File: config.mk
export PLATFORM = asap7
export DESIGN_NAME = image_src_gen_flat
export DESIGN_NICKNAME = d
export VERILOG_FILES = /design/src/rtl/image_src_gen_if.sv /design/src/rtl/image_src_gen.sv /design/src/flat_wrapper.sv
export SDC_FILE = /design/constraint.sdc
export NUM_CORES = 1
export LEC_CHECK = 0
export CAP_MARGIN = 10
export CORE_UTILIZATION = 50
export CORNER = TC
export CTS_CLUSTER_SIZE = 20
export DETAILED_ROUTE_END_ITERATION = 8
export DONT_BUFFER_PORTS = 1
export MAX_ROUTING_LAYER = M5
export PLACE_DENSITY_LB_ADDON = 0.05
export SLEW_MARGIN = 20
export SYNTH_ARGS = -nofsm -noshare
export SYNTH_HDL_FRONTEND = slang
export SYNTH_SLANG_ARGS = --single-unit
File: constraint.sdc
# times in ps, capacitances in fF
create_clock -name clk -period 530 [get_ports clk]
set_input_delay 53 -clock clk [delete_from_list [all_inputs] [get_ports clk]]
set_output_delay 53 -clock clk [all_outputs]
set_load 10 [all_outputs]
File: src/rtl/image_src_gen_if.sv
// Pixel stream between a frame source and the image pipe: data/valid/end forward, busy back.
interface image_src_gen_if #(
   parameter int DW = 32
);
   logic [DW-1:0] src_data_out;
   logic          src_valid_out;
   logic          src_end_out;
   logic          src_busy_in;

   modport master (
      output src_data_out,
      output src_valid_out,
      output src_end_out,
      input  src_busy_in
   );

   modport slave (
      input  src_data_out,
      input  src_valid_out,
      input  src_end_out,
      output src_busy_in
   );
endinterface

File: src/rtl/image_src_gen.sv
// Test-frame source: one raster frame per start, first pixel one cycle after start,
// outputs frozen while busy is high, programmable inter-pixel gap, end flag held until busy drops.
module image_src_gen #(
   parameter int DW = 32
) (
   input  logic        clk,
   input  logic        s_rst,
   input  logic        start,
   input  logic [12:0] cfg_width,
   input  logic [15:0] cfg_height,
   input  logic [1:0]  cfg_pattern,
   input  logic [3:0]  cfg_gap,
   output logic        src_active,
   image_src_gen_if.master src
);

   typedef enum logic [1:0] {IDLE, RUN, ENDF} state_t;

   state_t      state_q, state_d;
   logic [12:0] w_q, w_d;
   logic [15:0] h_q, h_d;
   logic [1:0]  pat_q, pat_d;
   logic [3:0]  gap_q, gap_d;
   logic [12:0] x_q, x_d;
   logic [15:0] y_q, y_d;
   logic [28:0] idx_q, idx_d;
   logic [3:0]  gcnt_q, gcnt_d;
   logic        vld_q, vld_d;
   logic        end_q, end_d;
   logic        last_px;
   logic [28:0] pv;
   logic [DW-1:0] data;

   assign last_px = (x_q == w_q - 13'd1) && (y_q == h_q - 16'd1);

   always_comb begin
      state_d = state_q;
      w_d     = w_q;
      h_d     = h_q;
      pat_d   = pat_q;
      gap_d   = gap_q;
      x_d     = x_q;
      y_d     = y_q;
      idx_d   = idx_q;
      gcnt_d  = gcnt_q;
      vld_d   = vld_q;
      end_d   = end_q;
      case (state_q)
         IDLE: begin
            if (start) begin
               w_d    = cfg_width;
               h_d    = cfg_height;
               pat_d  = cfg_pattern;
               gap_d  = cfg_gap;
               x_d    = '0;
               y_d    = '0;
               idx_d  = '0;
               gcnt_d = '0;
               if (cfg_width == 13'd0 || cfg_height == 16'd0) begin
                  state_d = ENDF;
                  end_d   = 1'b1;
               end else begin
                  state_d = RUN;
                  vld_d   = 1'b1;
               end
            end
         end
         RUN: begin
            if (vld_q) begin
               if (!src.src_busy_in) begin
                  if (last_px) begin
                     // Counters return to 0 so data reads 0 outside a frame.
                     state_d = ENDF;
                     vld_d   = 1'b0;
                     end_d   = 1'b1;
                     x_d     = '0;
                     y_d     = '0;
                     idx_d   = '0;
                  end else begin
                     idx_d = idx_q + 29'd1;
                     if (x_q == w_q - 13'd1) begin
                        x_d = '0;
                        y_d = y_q + 16'd1;
                     end else begin
                        x_d = x_q + 13'd1;
                     end
                     if (gap_q != 4'd0) begin
                        vld_d  = 1'b0;
                        gcnt_d = gap_q;
                     end
                  end
               end
            end else begin
               // Gap countdown is independent of busy.
               if (gcnt_q <= 4'd1) begin
                  gcnt_d = '0;
                  vld_d  = 1'b1;
               end else begin
                  gcnt_d = gcnt_q - 4'd1;
               end
            end
         end
         ENDF: begin
            if (!src.src_busy_in) begin
               state_d = IDLE;
               end_d   = 1'b0;
            end
         end
         default: state_d = IDLE;
      endcase
   end

   always_ff @(posedge clk) begin
      if (s_rst) begin
         state_q <= IDLE;
         w_q     <= '0;
         h_q     <= '0;
         pat_q   <= '0;
         gap_q   <= '0;
         x_q     <= '0;
         y_q     <= '0;
         idx_q   <= '0;
         gcnt_q  <= '0;
         vld_q   <= 1'b0;
         end_q   <= 1'b0;
      end else begin
         state_q <= state_d;
         w_q     <= w_d;
         h_q     <= h_d;
         pat_q   <= pat_d;
         gap_q   <= gap_d;
         x_q     <= x_d;
         y_q     <= y_d;
         idx_q   <= idx_d;
         gcnt_q  <= gcnt_d;
         vld_q   <= vld_d;
         end_q   <= end_d;
      end
   end

   always_comb begin
      case (pat_q)
         2'd0:    pv = idx_q;
         2'd1:    pv = {16'b0, x_q};
         2'd2:    pv = {13'b0, y_q};
         default: pv = {13'b0, {3'b0, x_q} ^ y_q};
      endcase
   end

   // Truncate or zero-extend the 29-bit pattern to DW.
   always_comb begin
      data = '0;
      for (int i = 0; i < DW && i < 29; i++) data[i] = pv[i];
   end

   assign src.src_data_out  = data;
   assign src.src_valid_out = vld_q;
   assign src.src_end_out   = end_q;
   assign src_active        = (state_q != IDLE);

endmodule
File: src/flat_wrapper.sv
// flat-port wrapper written by rule: the top's interface ports become plain ports
module image_src_gen_flat 
#(
   parameter int DW = 32
)
  (clk, s_rst, start, cfg_width, cfg_height, cfg_pattern, cfg_gap, src_active, src_src_data_out, src_src_valid_out, src_src_end_out, src_src_busy_in);
  image_src_gen_if #(.DW(DW)) src_i ();
  input  logic clk;
  input  logic s_rst;
  input  logic start;
  input  logic [12:0] cfg_width;
  input  logic [15:0] cfg_height;
  input  logic [1:0] cfg_pattern;
  input  logic [3:0] cfg_gap;
  output logic src_active;
  output wire logic [$bits(src_i.src_data_out)-1:0] src_src_data_out;
  output wire logic [$bits(src_i.src_valid_out)-1:0] src_src_valid_out;
  output wire logic [$bits(src_i.src_end_out)-1:0] src_src_end_out;
  input wire logic [$bits(src_i.src_busy_in)-1:0] src_src_busy_in;
  assign src_src_data_out = src_i.src_data_out;
  assign src_src_valid_out = src_i.src_valid_out;
  assign src_src_end_out = src_i.src_end_out;
  assign src_i.src_busy_in = src_src_busy_in;
  image_src_gen #(.DW(DW)) u_core (.clk(clk), .s_rst(s_rst), .start(start), .cfg_width(cfg_width), .cfg_height(cfg_height), .cfg_pattern(cfg_pattern), .cfg_gap(cfg_gap), .src_active(src_active), .src(src_i));
endmodule
File: asap7_excerpts/config.mk
# Excerpt of asap7/config.mk
# The design's config.mk overrides what is set with ?=.
export DONT_USE_CELLS          = *x1p*_ASAP7* *xp*_ASAP7*
export DONT_USE_CELLS          += SDF* ICG*
export IO_PLACER_H             ?= M4
export IO_PLACER_V             ?= M5
export PLACE_DENSITY ?= 0.60
export MIN_ROUTING_LAYER       ?= M2
export MIN_CLK_ROUTING_LAYER   ?= M4
export MAX_ROUTING_LAYER       ?= M7
File: asap7_excerpts/tech.lef
# Excerpt of asap7/lef/asap7_tech_1x_201209.lef
LAYER M2
  TYPE ROUTING ;
  DIRECTION HORIZONTAL ;
  WIDTH 0.018 ;
  PITCH 0.045 0.036 ;
END M2
LAYER M3
  TYPE ROUTING ;
  DIRECTION VERTICAL ;
  PITCH 0.036 ;
  WIDTH 0.018 ;
END M3
LAYER M4
  TYPE ROUTING ;
  DIRECTION HORIZONTAL ;
  PITCH 0.048 ;
  WIDTH 0.024 ;
END M4
LAYER M5
  TYPE ROUTING ;
  DIRECTION VERTICAL ;
  PITCH 0.048 ;
  WIDTH 0.024 ;
END M5
LAYER M6
  TYPE ROUTING ;
  DIRECTION HORIZONTAL ;
  PITCH 0.064 ;
  WIDTH 0.032 ;
END M6
LAYER M7
  TYPE ROUTING ;
  DIRECTION VERTICAL ;
  PITCH 0.064 ;
  WIDTH 0.032 ;
  TYPE ROUTING ;
  DIRECTION VERTICAL ;
END M7
# Excerpt of asap7/lef/asap7sc7p5t_28_R_1x_220121a.lef
SITE asap7sc7p5t
  CLASS CORE ;
  SIZE 0.054 BY 0.270 ;
END asap7sc7p5t
File: asap7_excerpts/setRC.tcl
# Excerpt of asap7/setRC.tcl
# kohm/um and fF/um, for estimates until the routed wires are extracted.
set_layer_rc -layer M2 -resistance 4.62311E-02 -capacitance 1.84542E-01
set_layer_rc -layer M3 -resistance 3.63251E-02 -capacitance 1.53955E-01
set_layer_rc -layer M4 -resistance 2.03083E-02 -capacitance 1.89434E-01
set_layer_rc -layer M5 -resistance 1.93005E-02 -capacitance 1.71593E-01
set_layer_rc -layer M6 -resistance 1.18619E-02 -capacitance 1.76146E-01
set_layer_rc -layer M7 -resistance 1.25311E-02 -capacitance 1.47030E-01
set_wire_rc -signal -resistance 3.23151E-02 -capacitance 1.73323E-01
set_wire_rc -clock -resistance 5.13971E-02 -capacitance 1.44549E-01
File: asap7_excerpts/cells.lib
/* Parts of the Liberty data used for synthesis and timing (excerpt, values as in the source). It
   holds, for a selection of cell families, the type with the most instances after synthesis of run
   1. Some cells of the worst setup path after synthesis of run 1 are included. Some of that path's
   arcs have their delay table, with only the index points near the path's slews and loads. Of an
   arc's conditions, only those that set its delay on the path are kept. Units and nominal
   conditions, the same in each file, are given once. Everything else is left out. */
/* asap7/lib/NLDM/asap7sc7p5t_INVBUF_RVT_TT_nldm_220122.lib.gz */
library (asap7sc7p5t_INVBUF_RVT_TT_nldm_211120) {
  delay_model : table_lookup;
  capacitive_load_unit (1,ff);
  leakage_power_unit : "1pW";
  time_unit : "1ps";
  voltage_unit : "1V";
  nom_temperature : 25;
  nom_voltage : 0.7;
  operating_conditions (PVT_0P7V_25C) {
    process : 1;
    temperature : 25;
    voltage : 0.7;
  }
  lu_table_template (delay_template_7x7_x1) {
    variable_1 : input_net_transition;
    variable_2 : total_output_net_capacitance;
  }
  cell (BUFx6f_ASAP7_75t_R) {
    area : 0.1458;
    pin (Y) {
      direction : output;
      function : "A";
      max_capacitance : 184.32;
      timing () {
        related_pin : "A";
        timing_sense : positive_unate;
        timing_type : combinational;
        cell_rise (delay_template_7x7_x1) {
          index_1 ("20, 40");
          index_2 ("5.76, 11.52");
          values ( \
            "22.1322, 26.3731", \
            "27.1907, 31.4782" \
          );
        }
      }
    }
    pin (A) {
      direction : input;
      capacitance : 1.20287;
      rise_capacitance : 1.20169;
      fall_capacitance : 1.20287;
    }
  }
  cell (INVx1_ASAP7_75t_R) {
    area : 0.04374;
    leakage_power () {
      value : 51.1588;
    }
    pin (Y) {
      direction : output;
      function : "!A";
      max_capacitance : 46.08;
    }
    pin (A) {
      direction : input;
      capacitance : 0.619928;
      rise_capacitance : 0.619928;
      fall_capacitance : 0.619647;
    }
  }
}
/* asap7/lib/NLDM/asap7sc7p5t_OA_RVT_TT_nldm_211120.lib.gz */
library (asap7sc7p5t_OA_RVT_TT_nldm_211120) {
  lu_table_template (delay_template_7x7_x1) {
    variable_1 : input_net_transition;
    variable_2 : total_output_net_capacitance;
  }
  cell (OAI22x1_ASAP7_75t_R) {
    area : 0.1458;
    pin (Y) {
      direction : output;
      function : "(!A1 * !A2) + (!B1 * !B2)";
      max_capacitance : 46.08;
      timing () {
        related_pin : "B2";
        timing_sense : negative_unate;
        timing_type : combinational;
        when : "(A1 * A2 * !B1)";
        cell_rise (delay_template_7x7_x1) {
          index_1 ("10, 20, 40");
          index_2 ("0.72, 1.44, 2.88");
          values ( \
            "13.6319, 16.5151, 22.1972", \
            "16.9102, 19.8147, 25.4412", \
            "22.0089, 25.7344, 32.175" \
          );
        }
      }
    }
    pin (A1) {
      direction : input;
      capacitance : 1.07027;
      rise_capacitance : 1.05422;
      fall_capacitance : 1.07027;
    }
    pin (A2) {
      direction : input;
      capacitance : 1.2082;
      rise_capacitance : 1.2082;
      fall_capacitance : 1.20629;
    }
    pin (B1) {
      direction : input;
      capacitance : 0.978748;
      rise_capacitance : 0.977069;
      fall_capacitance : 0.978748;
    }
    pin (B2) {
      direction : input;
      capacitance : 1.12179;
      rise_capacitance : 1.12179;
      fall_capacitance : 1.1063;
    }
  }
}
/* asap7/lib/NLDM/asap7sc7p5t_SEQ_RVT_TT_nldm_220123.lib */
library (asap7sc7p5t_SEQ_RVT_TT_nldm_220123) {
  lu_table_template (delay_template_7x7) {
    variable_1 : input_net_transition;
    variable_2 : total_output_net_capacitance;
  }
  cell (DFFHQNx1_ASAP7_75t_R) {
    area : 0.2916;
    leakage_power () {
      value : 229.737;
    }
    pin (QN) {
      direction : output;
      function : "IQN";
      max_capacitance : 46.08;
      timing () {
        related_pin : "CLK";
        timing_sense : non_unate;
        timing_type : rising_edge;
        cell_rise (delay_template_7x7) {
          index_1 ("5, 10");
          index_2 ("0.72, 1.44");
          values ( \
            "46.8856, 51.7585", \
            "48.6113, 53.4897" \
          );
        }
      }
    }
    pin (CLK) {
      direction : input;
      capacitance : 0.474736;
      rise_capacitance : 0.474467;
      fall_capacitance : 0.474736;
    }
    pin (D) {
      direction : input;
      capacitance : 0.558822;
      rise_capacitance : 0.558822;
      fall_capacitance : 0.555706;
    }
    ff (IQN,IQNN) {
      clocked_on : "CLK";
      next_state : "!D";
    }
  }
}
/* asap7/lib/NLDM/asap7sc7p5t_SIMPLE_RVT_TT_nldm_211120.lib.gz */
library (asap7sc7p5t_SIMPLE_RVT_TT_nldm_211120) {
  lu_table_template (delay_template_7x7_x1) {
    variable_1 : input_net_transition;
    variable_2 : total_output_net_capacitance;
  }
  cell (NAND2x1_ASAP7_75t_R) {
    area : 0.08748;
    leakage_power () {
      value : 91.2355;
    }
    pin (Y) {
      direction : output;
      function : "(!A) + (!B)";
      max_capacitance : 46.08;
    }
    pin (A) {
      direction : input;
      capacitance : 0.990183;
      rise_capacitance : 0.990183;
      fall_capacitance : 0.953971;
    }
    pin (B) {
      direction : input;
      capacitance : 0.990331;
      rise_capacitance : 0.988843;
      fall_capacitance : 0.990331;
    }
  }
  cell (NOR2x1_ASAP7_75t_R) {
    area : 0.08748;
    pin (Y) {
      direction : output;
      function : "(!A * !B)";
      max_capacitance : 46.08;
      timing () {
        related_pin : "B";
        timing_sense : negative_unate;
        timing_type : combinational;
        cell_fall (delay_template_7x7_x1) {
          index_1 ("20, 40");
          index_2 ("0.72, 1.44, 2.88");
          values ( \
            "11.6821, 14.8341, 19.867", \
            "15.2783, 19.5744, 26.2043" \
          );
        }
      }
    }
    pin (A) {
      direction : input;
      capacitance : 1.00136;
      rise_capacitance : 0.963743;
      fall_capacitance : 1.00136;
    }
    pin (B) {
      direction : input;
      capacitance : 1.01718;
      rise_capacitance : 1.01718;
      fall_capacitance : 1.01471;
    }
  }
}
# --- Cells and area after synthesis of run 1, for the excerpt's cell types ---
synth_cells_by_type:
  columns: ["cell", "count", "area_um2"]
  rows:
  - ["DFFHQNx1", 101, 29.452]
  - ["INVx1", 64, 2.799]
  - ["NAND2x1", 60, 5.249]
  - ["NOR2x1", 43, 3.762]
  - ["OAI22x1", 10, 1.458]
  - ["BUFx6f", 1, 0.146]
  - ["types not in the excerpt (31)", 513, 55.871]
  - ["all cells", 792, 98.736]

# --- Slew, load and delay along the worst setup path after synthesis of run 1 ---
# Ideal clock, no wire load.
synth_launch:
  path_type: "register to register"
  launch_clk_at_ps: 0.0
synth_path_arcs:
  columns: ["cell", "pins", "edges", "in_slew_ps", "fanout", "load_cap_fF", "arc_delay_ps", "t_out_ps"]
  rows:
  - ["DFFHQNx1", "CLK -> QN", "rise -> rise", 0.0, 1, 0.63, 44.5, 44.5]
  - ["BUFx3", "A -> Y", "rise -> rise", 17.0, 6, 4.91, 24.8, 69.3]
  - ["AND4x1", "C -> Y", "rise -> rise", 18.7, 3, 2.24, 39.7, 109.1]
  - ["BUFx6f", "A -> Y", "rise -> rise", 28.2, 10, 9.34, 26.8, 135.9]
  - ["XNOR2x2", "B -> Y", "rise -> fall", 18.3, 1, 0.55, 35.6, 171.5]
  - ["OR3x1", "C -> Y", "fall -> fall", 9.1, 2, 1.61, 33.2, 204.6]
  - ["AOI22x1", "A2 -> Y", "fall -> rise", 18.6, 2, 1.11, 17.1, 221.7]
  - ["AND5x1", "A -> Y", "rise -> rise", 22.7, 4, 2.62, 46.4, 268.1]
  - ["NOR2x1", "B -> Y", "rise -> fall", 32.7, 2, 1.21, 16.6, 284.7]
  - ["BUFx3", "A -> Y", "fall -> fall", 18.1, 10, 4.69, 25.9, 310.6]
  - ["OR3x1", "C -> Y", "fall -> fall", 15.3, 1, 0.63, 29.7, 340.3]
  - ["BUFx3", "A -> Y", "fall -> fall", 11.5, 6, 6.64, 25.9, 366.2]
  - ["OAI22x1", "B2 -> Y", "fall -> rise", 19.4, 1, 0.56, 16.1, 382.3]
synth_capture:
  arrival_ps: 382.3
  t_required_ps: 508.4
  slack_ps: 126.1

==> metrics, run 1 <==
clk buf depth=2; number of global-route vias before repair=6328; worst hold path class=in2reg; Mean Syn Cell Area=0.125 um2; count of cell types in the netlist=37; Arr. time, crit path=544 ps; total negative slack=0 ps; die area=258 um2; Routed Wire Length=2.09 mm; Post-DRT Antenna Nets=0; M3 wire len=975 um; first-pass GRT wire length=3.25 mm; max-cap viol count=0; DRT iter0 DRCs=162; htree depth=3; # fillers=982; Worst Skew=5.72 ps; post-synthesis xor/xnor area fraction=7.96%; Syn-to-layout area delta=4.05%; Initial Util=51.3%; Worst-Skew Late Latency=68 ps; Fin. Hold Viols=0; hold depth=2; sequential share of power=42.0%; min Tclk post-route=480 ps; M2 WL=913 um; Final Cycle Share=90.6%; I/O Buffers=0; CP Cell Sequence=AND4x1, AND4x1, XNOR2x2, OR3x1, OR4x1, OA31x2, OA21x2, AND2x2; worst reg-to-reg path cell count=8; synth warn=1; CP Launch Type=flip-flop; Routed wire per std cell=2.32 um; slowest cell delay on critical path=85 ps; share of cells above drive strength 1=29.4%; largest family of logic cells by synthesized area=simple AND/OR/NAND/NOR gates; fin. max-slew vios=0; remaining global-route overflow=0; outcome=finished clean; critical path type=reg2reg; post-synthesis sequential area ratio=29.8%; crit-path most repeated cell=AND4x1; gr usage total=12.6%; Clock transition at path regs=30 ps; RePlAce Congestion=0.618; clock power share=19.3%; TritonCTS clock tree=built; Fmax=2080 MHz; Leak=88.5 nW; Nets=834; IO Pins=74; synthesized area=98.7 um2; Root Buffer=BUFx4; combinational power share=38.7%; compound-cell area share of the yosys netlist=22.0%; number of antenna diodes=0; HPWL after DPL=1.58 mm; register bit total from synthesis=101; die height=16.1 um; DRC viols=0; WL M4=162 um; worst path required time=594 ps; Placeable Area=193 um2; Final Setup Violations=0; CP Max Fanout=30; Avg Vias per Cell=7.77; PD cells=6620 mW/mm2; Slew @ Worst Pin=156 ps; detailed-route via count=6991; CTS buffer count=9; switch share=36.9%; Net Switching=251 uW; share of flip-flops with an asynchronous set or reset=0%; Resized cells post-CTS=0; RSZ-0062 raised after global routing=false; minimum hold slack=3.99 ps; adder-cell share of the synthesized area=0%; CTS Sinks=101; Main synth FF type=DFFHQNx1; Max VDD drop=2.10 mV; Synth Instances=792; simple-gate share of the synthesized area=32.5%; Worst slew margin=51.2%; drt first pass iters=4; Cell Rows=51; CP max-delay cell=AND4x1; Pint=429 uW; critical path endpoint category=flip-flop; Die Width=16.1 um; pin count of the biggest net entering global routing=48
==> cells in the mapped netlist (2+ instances only) <==
cell type / instances / share of area [%]
DFFHQNx1: 101 / 30
INVx1: 64 / 2.8
NAND2x1: 60 / 5.3
OR3x1: 59 / 5.2
AO21x1: 56 / 5.0
BUFx2: 50 / 3.7
NOR2x1: 43 / 3.8
OA211x2: 39 / 4.6
AND3x1: 35 / 3.1
AND2x2: 30 / 2.7
OR4x1: 29 / 3.0
OAI21x1: 26 / 3.1
XOR2x2: 26 / 4.2
OR2x2: 25 / 2.2
XNOR2x2: 23 / 3.7
AND4x1: 20 / 2.1
OR5x1: 15 / 1.8
OA31x2: 14 / 3.1
BUFx3: 12 / 1.1
OAI22x1: 10 / 1.5
AND5x1: 6 / 0.71
AOI21x1: 6 / 0.71
NAND3x1: 6 / 0.97
AO32x1: 5 / 0.59
AOI211x1: 5 / 0.89
NOR3x1: 5 / 0.81
OA21x2: 5 / 0.52
AO221x1: 3 / 0.44
AO22x1: 3 / 0.40
AO31x2: 3 / 0.71
AOI22x1: 2 / 0.30
==> routing by layer <==
layer | up-vias | track usage, % | part of all wire [%]
M1 | 2795 | - | -
M2 | 3798 | 24.0 | 44
M3 | 366 | 18.4 | 47
M4 | 32 | 2.80 | 7.8
M5 | 0 | 1.87 | 1.9
M6 | 0 | - | 0
M7 | - | - | 0
==> state kept, by name, summed over array words and instances (netlist names) <==
register                  cells
u_core.gcnt_q                 4
u_core.w_q                   13
u_core.h_q                   16
u_core.src.src_end_out        1
u_core.state_q                2
u_core.gap_q                  4
u_core.src.src_valid_out      1
u_core.x_q                   13
u_core.idx_q                 29
u_core.pat_q                  2
u_core.y_q                   16
==> power groups by stage <==
stage / registers, mW / clock network (mW) / logic (mW)
global route: 0.288 / 0.139 / 0.275
finish: 0.286 / 0.131 / 0.263
global placement: 0.295 / 0 / 0.254
detailed placement: 0.296 / 0 / 0.256
floorplan: 0.285 / 0 / 0.255
CTS: 0.286 / 0.133 / 0.262
==> cell type report <==
cell class | count | area, um2 | share of cell area, %
sequential | 101 | 29.5 | 28.7
clock buffer | 11 | 1.47 | 1.43
tie | 3 | 0.131 | 0.128
clock inverter | 3 | 0.219 | 0.213
tap | 102 | 2.97 | 2.90
timing repair buffer | 53 | 4.08 | 3.97
multi-input combinational | 563 | 61.6 | 60.0
inverter | 64 | 2.80 | 2.72
==> what timing repair did <==
item                      4_1_cts  5_1_grt
hold endpoints to repair       45        1
setup buffers                   0        0
hold buffers                   37        1
==> path summary, 6_finish.rpt <==
kind / from / endpoint / slack [ps]
worst max-delay path: u_core.w_q[2] / u_core.idx_q[5] / 50
worst min-delay path: s_rst / u_core.y_q[10] / 4
worst min register to register: u_core.idx_q[3] / u_core.idx_q[4] / 68
worst max register to register: u_core.w_q[2] / u_core.idx_q[5] / 50
==> cell usage in the layout, fill, tap and decap left out, drive strengths merged <==
| master | count |
|---|---|
| TIELO | 3 |
| NOR3 | 6 |
| OAI21 | 26 |
| AO221 | 3 |
| AO22 | 3 |
| OA31 | 14 |
| AOI211 | 5 |
| OR5 | 15 |
| AOI21 | 6 |
| OA21 | 5 |
| OA211 | 39 |
| AO21 | 56 |
| OAI22 | 10 |
| XNOR2 | 23 |
| NAND3 | 6 |
| AOI22 | 2 |
| AO32 | 5 |
| NOR2 | 43 |
| AND4 | 20 |
| AO31 | 3 |
| BUF | 64 |
| AND2 | 30 |
| XOR2 | 26 |
| NAND2 | 60 |
| OR4 | 29 |
| OR3 | 59 |
| OR2 | 25 |
| AND5 | 7 |
| AND3 | 36 |
| AOI221 | 1 |
| INV | 67 |
| DFFHQN | 101 |
==> critical path: cells and delay by family, from the launching register on <==
kind,cells,cell delay [ps]
compound gates,2,93
flops,1,80
xor+xnor,1,41
simple gates,5,252
==> cells by family after synthesis <==
family / count (synthesis)
and+or+nand+nor: 336
xor gates and xnor gates: 49
buffers and inverters: 127
AOI/OAI and AO/OA: 178
DFF: 101
other: 1
==> metrics by stage <==
step	setup WS (ps)	cell area [um2]	total power, mW	std cells	util [%]
final	49.7	103	0.680	900	53.3
after global routing	38.0	103	0.701	900	53.3
after CTS	49.9	103	0.681	899	53.3
after detailed placement	57.4	98.3	0.552	848	51.0
after global placement	64.8	98.3	0.549	848	51.0
after floorplan	126	98.8	0.540	794	-
No activity file was read; power rests on OpenSTA's default activity.
==> inputs of run 2 (changes only) <==
==> constraint.sdc (replaced) <==
# times in ps, capacitances in fF
create_clock -name clk -period 490 [get_ports clk]
set_input_delay 49 -clock clk [delete_from_list [all_inputs] [get_ports clk]]
set_output_delay 49 -clock clk [all_outputs]
set_load 10 [all_outputs]
==> run 2 against run 1 <==
Against the previous run: flip-flop and latch count unchanged; final cell count increased by 3.0%; sequential share of layout area fell by 0.96 points; routed wire length fell by 1.1%; register-to-register slack worse by 19 ps; final area rose by 3.4%; clock skew is 0.64 ps higher; count of clock-buffer cells in the layout grew 3; critical path type unchanged; highest routed layer unchanged.
==> metrics, run 2 (synthesis results as in run 1) <==
Top reg by flops=u_core.idx_q; Post-CTS Repair Setup Buffers=0; Syn-to-layout area delta=7.63%; PD cells=7520 mW/mm2; RePlAce Congestion=0.614; M2 WL=914 um; WL M4=161 um; pin count of the biggest net entering global routing=49; Leak=94.8 nW; clk buf depth=2; clock power share=24.9%; sequential share of power=38.0%; I/O Buffers=0; TritonCTS clock tree=built; Core Util, Final=55.2%; Max VDD drop=2.73 mV; first-pass GRT wire length=3.22 mm; Routed wire per std cell=2.23 um; number of antenna diodes=0; CP Launch Type=flip-flop; Worst-Skew Late Latency=69 ps; Routed Wire Length=2.07 mm; Die Width=16.1 um; Root Buffer=BUFx4; drt first pass iters=4; detailed-route via count=7097; Final Setup Violations=0; Post-DRT Antenna Nets=0; Arr. time, crit path=525 ps; CP Max Fanout=30; DRC viols=0; commonest non-fill, non-tap cells in the layout=DFFHQNx1 (101), INVx1 (64), NAND2x1 (60); critical path startpoint=u_core.w_q[0]; M3 wire len=958 um; Slew @ Worst Pin=186 ps; Largest regs=u_core.idx_q x29, u_core.h_q x16, u_core.y_q x16; Placeable Area=193 um2; Worst R2R Setup Slack=31 ps; combinational power share=37.1%; total negative slack=0 ps; htree depth=3; CTS buffer count=9; RSZ-0062 raised after global routing=false; commonest non-fill, non-tap cell in the layout=DFFHQNx1; worst hold path class=in2reg; fin. max-slew vios=0; Fmax=2180 MHz; Clock transition at path regs=33 ps; HPWL after DPL=1.58 mm; number of global-route vias before repair=6315; Worst Skew=6.36 ps; min Tclk post-route=459 ps; Worst slew margin=42.0%; Largest register FFs=29; outcome=finished clean; R2R Path End=u_core.idx_q[0]; # fillers=1011; Avg Vias per Cell=7.66; Initial Util=51.3%; max-cap viol count=0; Nets=859; FF-to-FF Start=u_core.w_q[0]; remaining global-route overflow=0; CTS Sinks=101; Final Cycle Share=93.7%; Post-DP Area=101 um2; Setup crit end=u_core.idx_q[0]; die height=16.1 um; Post-CTS Hold Buffers=38; Resized cells post-CTS=0; worst path required time=556 ps; gr usage total=12.4%; switch share=35.0%; critical path type=reg2reg; Net Switching=280 uW; share of cells above drive strength 1=31.8%; Design Area, Final=106 um2; Pint=519 uW; worst reg-to-reg path cell count=8; Cell Rows=51; Fin. Hold Viols=0; die area=258 um2; DRT iter0 DRCs=162; critical path endpoint category=flip-flop; IO Pins=74
[run 2: cell types whose count changed in the layout (fill, tap and decap cells not counted), sizes merged]
cell     previous run  this run
BUF                64        92
CKINVDC             0         1
INV                67        65
[run 2: per-layer routing]
layer  vias up  share of wire (%)  track usage (%)
M1        2846                  -                -
M2        3844                 44             23.6
M3         375                 46             18.5
M4          32                7.8             2.78
M5           0                1.5             1.40
M6           0                  0                -
M7           -                  0                -
[run 2: final cells by class]
| type | instances | area, um2 | share of cell area [%] |
|---|---|---|---|
| multi-input combinational | 563 | 61.6 | 58.0 |
| sequential | 101 | 29.5 | 27.7 |
| timing repair buffer | 78 | 6.33 | 5.95 |
| tap | 102 | 2.97 | 2.80 |
| inverter | 64 | 2.80 | 2.63 |
| clock buffer | 14 | 2.55 | 2.40 |
| clock inverter | 2 | 0.437 | 0.412 |
| tie | 3 | 0.131 | 0.123 |
[run 2: worst max-delay path, cell delays in order, from the launching register on]
cell and delay (ps):
DFFHQNx1 69, AND4x1 81, AND4x1 48, XNOR2x2 41, OR3x1 30, OR4x1 46
OA31x2 34, OA21x2 57, AND2x2 42
[run 2: worst min-delay path by stage]
stage,start,to,slack [ps],cells past startpoint
finish,cfg_gap[2],u_core.gap_q[2],6,2
global route,cfg_gap[0],u_core.gap_q[0],0.9,2
CTS,cfg_height[3],u_core.h_q[3],5,2
detailed placement,s_rst,u_core.y_q[0],51,1
global placement,s_rst,u_core.y_q[0],51,1
floorplan,u_core.y_q[13],u_core.y_q[13],63,1
[run 2: power by group through the flow]
stage / combinational [mW] / clock (mW) / sequential, mW
3_5_place_dp: 0.289 / 0 / 0.315
5_1_grt: 0.310 / 0.207 / 0.306
3_3_place_gp: 0.286 / 0 / 0.315
2_1_floorplan: 0.276 / 0 / 0.308
4_1_cts: 0.296 / 0.201 / 0.304
6_report: 0.296 / 0.199 / 0.304
[run 2: through the flow]
stage	hold slack, ps	setup slack [ps]	std cells	power (mW)
2_1_floorplan	63.4	86.1	794	0.584
3_3_place_gp	51.3	40.7	873	0.601
3_5_place_dp	51.2	35.8	873	0.604
4_1_cts	5.15	30.6	927	0.801
5_1_grt	0.904	19.1	927	0.822
6_report	6.11	31.0	927	0.799
==> inputs of run 3 (changes only) <==
==> constraint.sdc (replaced) <==
# times in ps, capacitances in fF
create_clock -name clk -period 470 [get_ports clk]
set_input_delay 47 -clock clk [delete_from_list [all_inputs] [get_ports clk]]
set_output_delay 47 -clock clk [all_outputs]
set_load 10 [all_outputs]
==> run 3 against run 2 <==
Against the previous run: sequential power grew 3%; clock power shrank 22%; global-route usage grew 0.31 points.
==> metrics, run 3 (synthesis results as in run 1) <==
commonest non-fill, non-tap cell in the layout=DFFHQNx1; area occupied by registers=29.5 um2; Fmax=2190 MHz; worst path required time=535 ps; area of the multi-input gates=61.6 um2; max-cap viol count=0; Post-DRT Antenna Nets=0; min Tclk post-route=456 ps; Die Width=16.1 um; Avg Vias per Cell=7.62; CP Launch Type=flip-flop; Worst Skew=6.49 ps; detailed-route via count=7268; Root Buffer=BUFx4; clk buf depth=2; Design Area, Final=107 um2; outcome=finished clean; Worst slew margin=52.7%; remaining global-route overflow=0; RePlAce Congestion=0.630; Routed wire per std cell=2.23 um; Arr. time, crit path=521 ps; Slew @ Worst Pin=151 ps; TritonCTS clock tree=built; total negative slack=0 ps; number of global-route vias before repair=6591; Largest register FFs=29; Nets=886; Final Cycle Share=97.0%; gr usage total=12.7%; Resized cells post-CTS=0; minimum hold slack=5.28 ps; # fillers=987; die height=16.1 um; worst hold path class=in2reg; critical path endpoint category=flip-flop; Top reg by flops=u_core.idx_q; Routed Wire Length=2.13 mm; fin. max-slew vios=0; Post-DP Area=101 um2; CP Max Fanout=30; Leak=96.2 nW; RSZ-0062 raised after global routing=false; Worst-Skew Late Latency=70 ps; Largest regs=u_core.idx_q x29, u_core.h_q x16, u_core.y_q x16; share of cells above drive strength 1=33.9%; Max VDD drop=2.68 mV; DRC viols=0; Placeable Area=193 um2; Cell Rows=51; critical path type=reg2reg; Fin. Hold Viols=0; commonest non-fill, non-tap cells in the layout=DFFHQNx1 (101), INVx1 (64), NAND2x1 (60); HPWL after DPL=1.61 mm; Power Total=786 uW; Syn-to-layout area delta=8.82%; CTS buffer count=9; CTS Sinks=101; drt first pass iters=4; htree depth=3; Clock transition at path regs=34 ps; DRT iter0 DRCs=222; I/O Buffers=0; die area=258 um2; number of antenna diodes=0; pin count of the biggest net entering global routing=40; Final Setup Violations=0; first-pass GRT wire length=3.30 mm; IO Pins=74; Initial Util=51.3%; PD cells=7320 mW/mm2
-- run 3: cell types whose count changed in the layout (fill, tap and decap cells not counted) --
cell	delta
BUFx2	+19
INVx5	+1
BUFx3	+9
BUFx24	-3
BUFx4f	-1
INVx6	+1
BUFx10	+1
-- run 3: path summary, 6_finish.rpt --
kind	start	end	slack, ps	depth (start not counted)
min reg2reg	u_core.idx_q[4]	u_core.idx_q[4]	71	2
max	u_core.w_q[0]	u_core.idx_q[0]	14	8
max reg2reg	u_core.w_q[0]	u_core.idx_q[0]	14	8
min	cfg_height[7]	u_core.h_q[7]	5	2
-- run 3: layout make-up --
| type | count | share of cell area [%] |
|---|---|---|
| clock buffer | 12 | 1.30 |
| sequential | 101 | 27.4 |
| clock inverter | 4 | 0.611 |
| tap | 102 | 2.77 |
| inverter | 64 | 2.61 |
| tie | 3 | 0.122 |
| timing repair buffer | 105 | 7.84 |
| multi-input combinational | 563 | 57.3 |
-- run 3: layer usage --
layer	vias to the layer above	global-route usage, %	wire [um]
M5	0	2.37	52
M6	0	-	0
M4	43	2.66	161
M7	-	-	0
M3	337	18.3	982
M1	2900	-	-
M2	3988	24.4	930
-- run 3: repair_timing --
action                                 CTS  global route
hold buffers                            37            19
setup buffers                            0             0
endpoints found under the hold margin   51            19
-- run 3: power by group --
part / switching [mW] / total [mW] / leakage, nW / internal (mW)
logic: 0.177 / 0.319 / 71.4 / 0.142
registers: 0.0235 / 0.312 / 22.4 / 0.289
clock network: 0.0942 / 0.155 / 2.33 / 0.0607
-- run 3: stage by stage --
| step | instances | util (%) | worst slack (ps) |
|---|---|---|---|
| after floorplan | 794 | - | 66.1 |
| after global routing | 954 | 55.8 | 4.57 |
| final | 954 | 55.8 | 14.1 |
| after global placement | 882 | 52.6 | 31.5 |
| after CTS | 935 | 55.1 | 20.8 |
| after detailed placement | 882 | 52.6 | 27.8 |
-- run 3: critical path, cell delays in order, from the launching register on --
cell      delay [ps]
DFFHQNx1          68
AND4x1            73
AND4x1            46
XNOR2x2           41
OR3x1             30
OR4x1             47
OA31x2            34
OA21x2            58
AND2x2            42
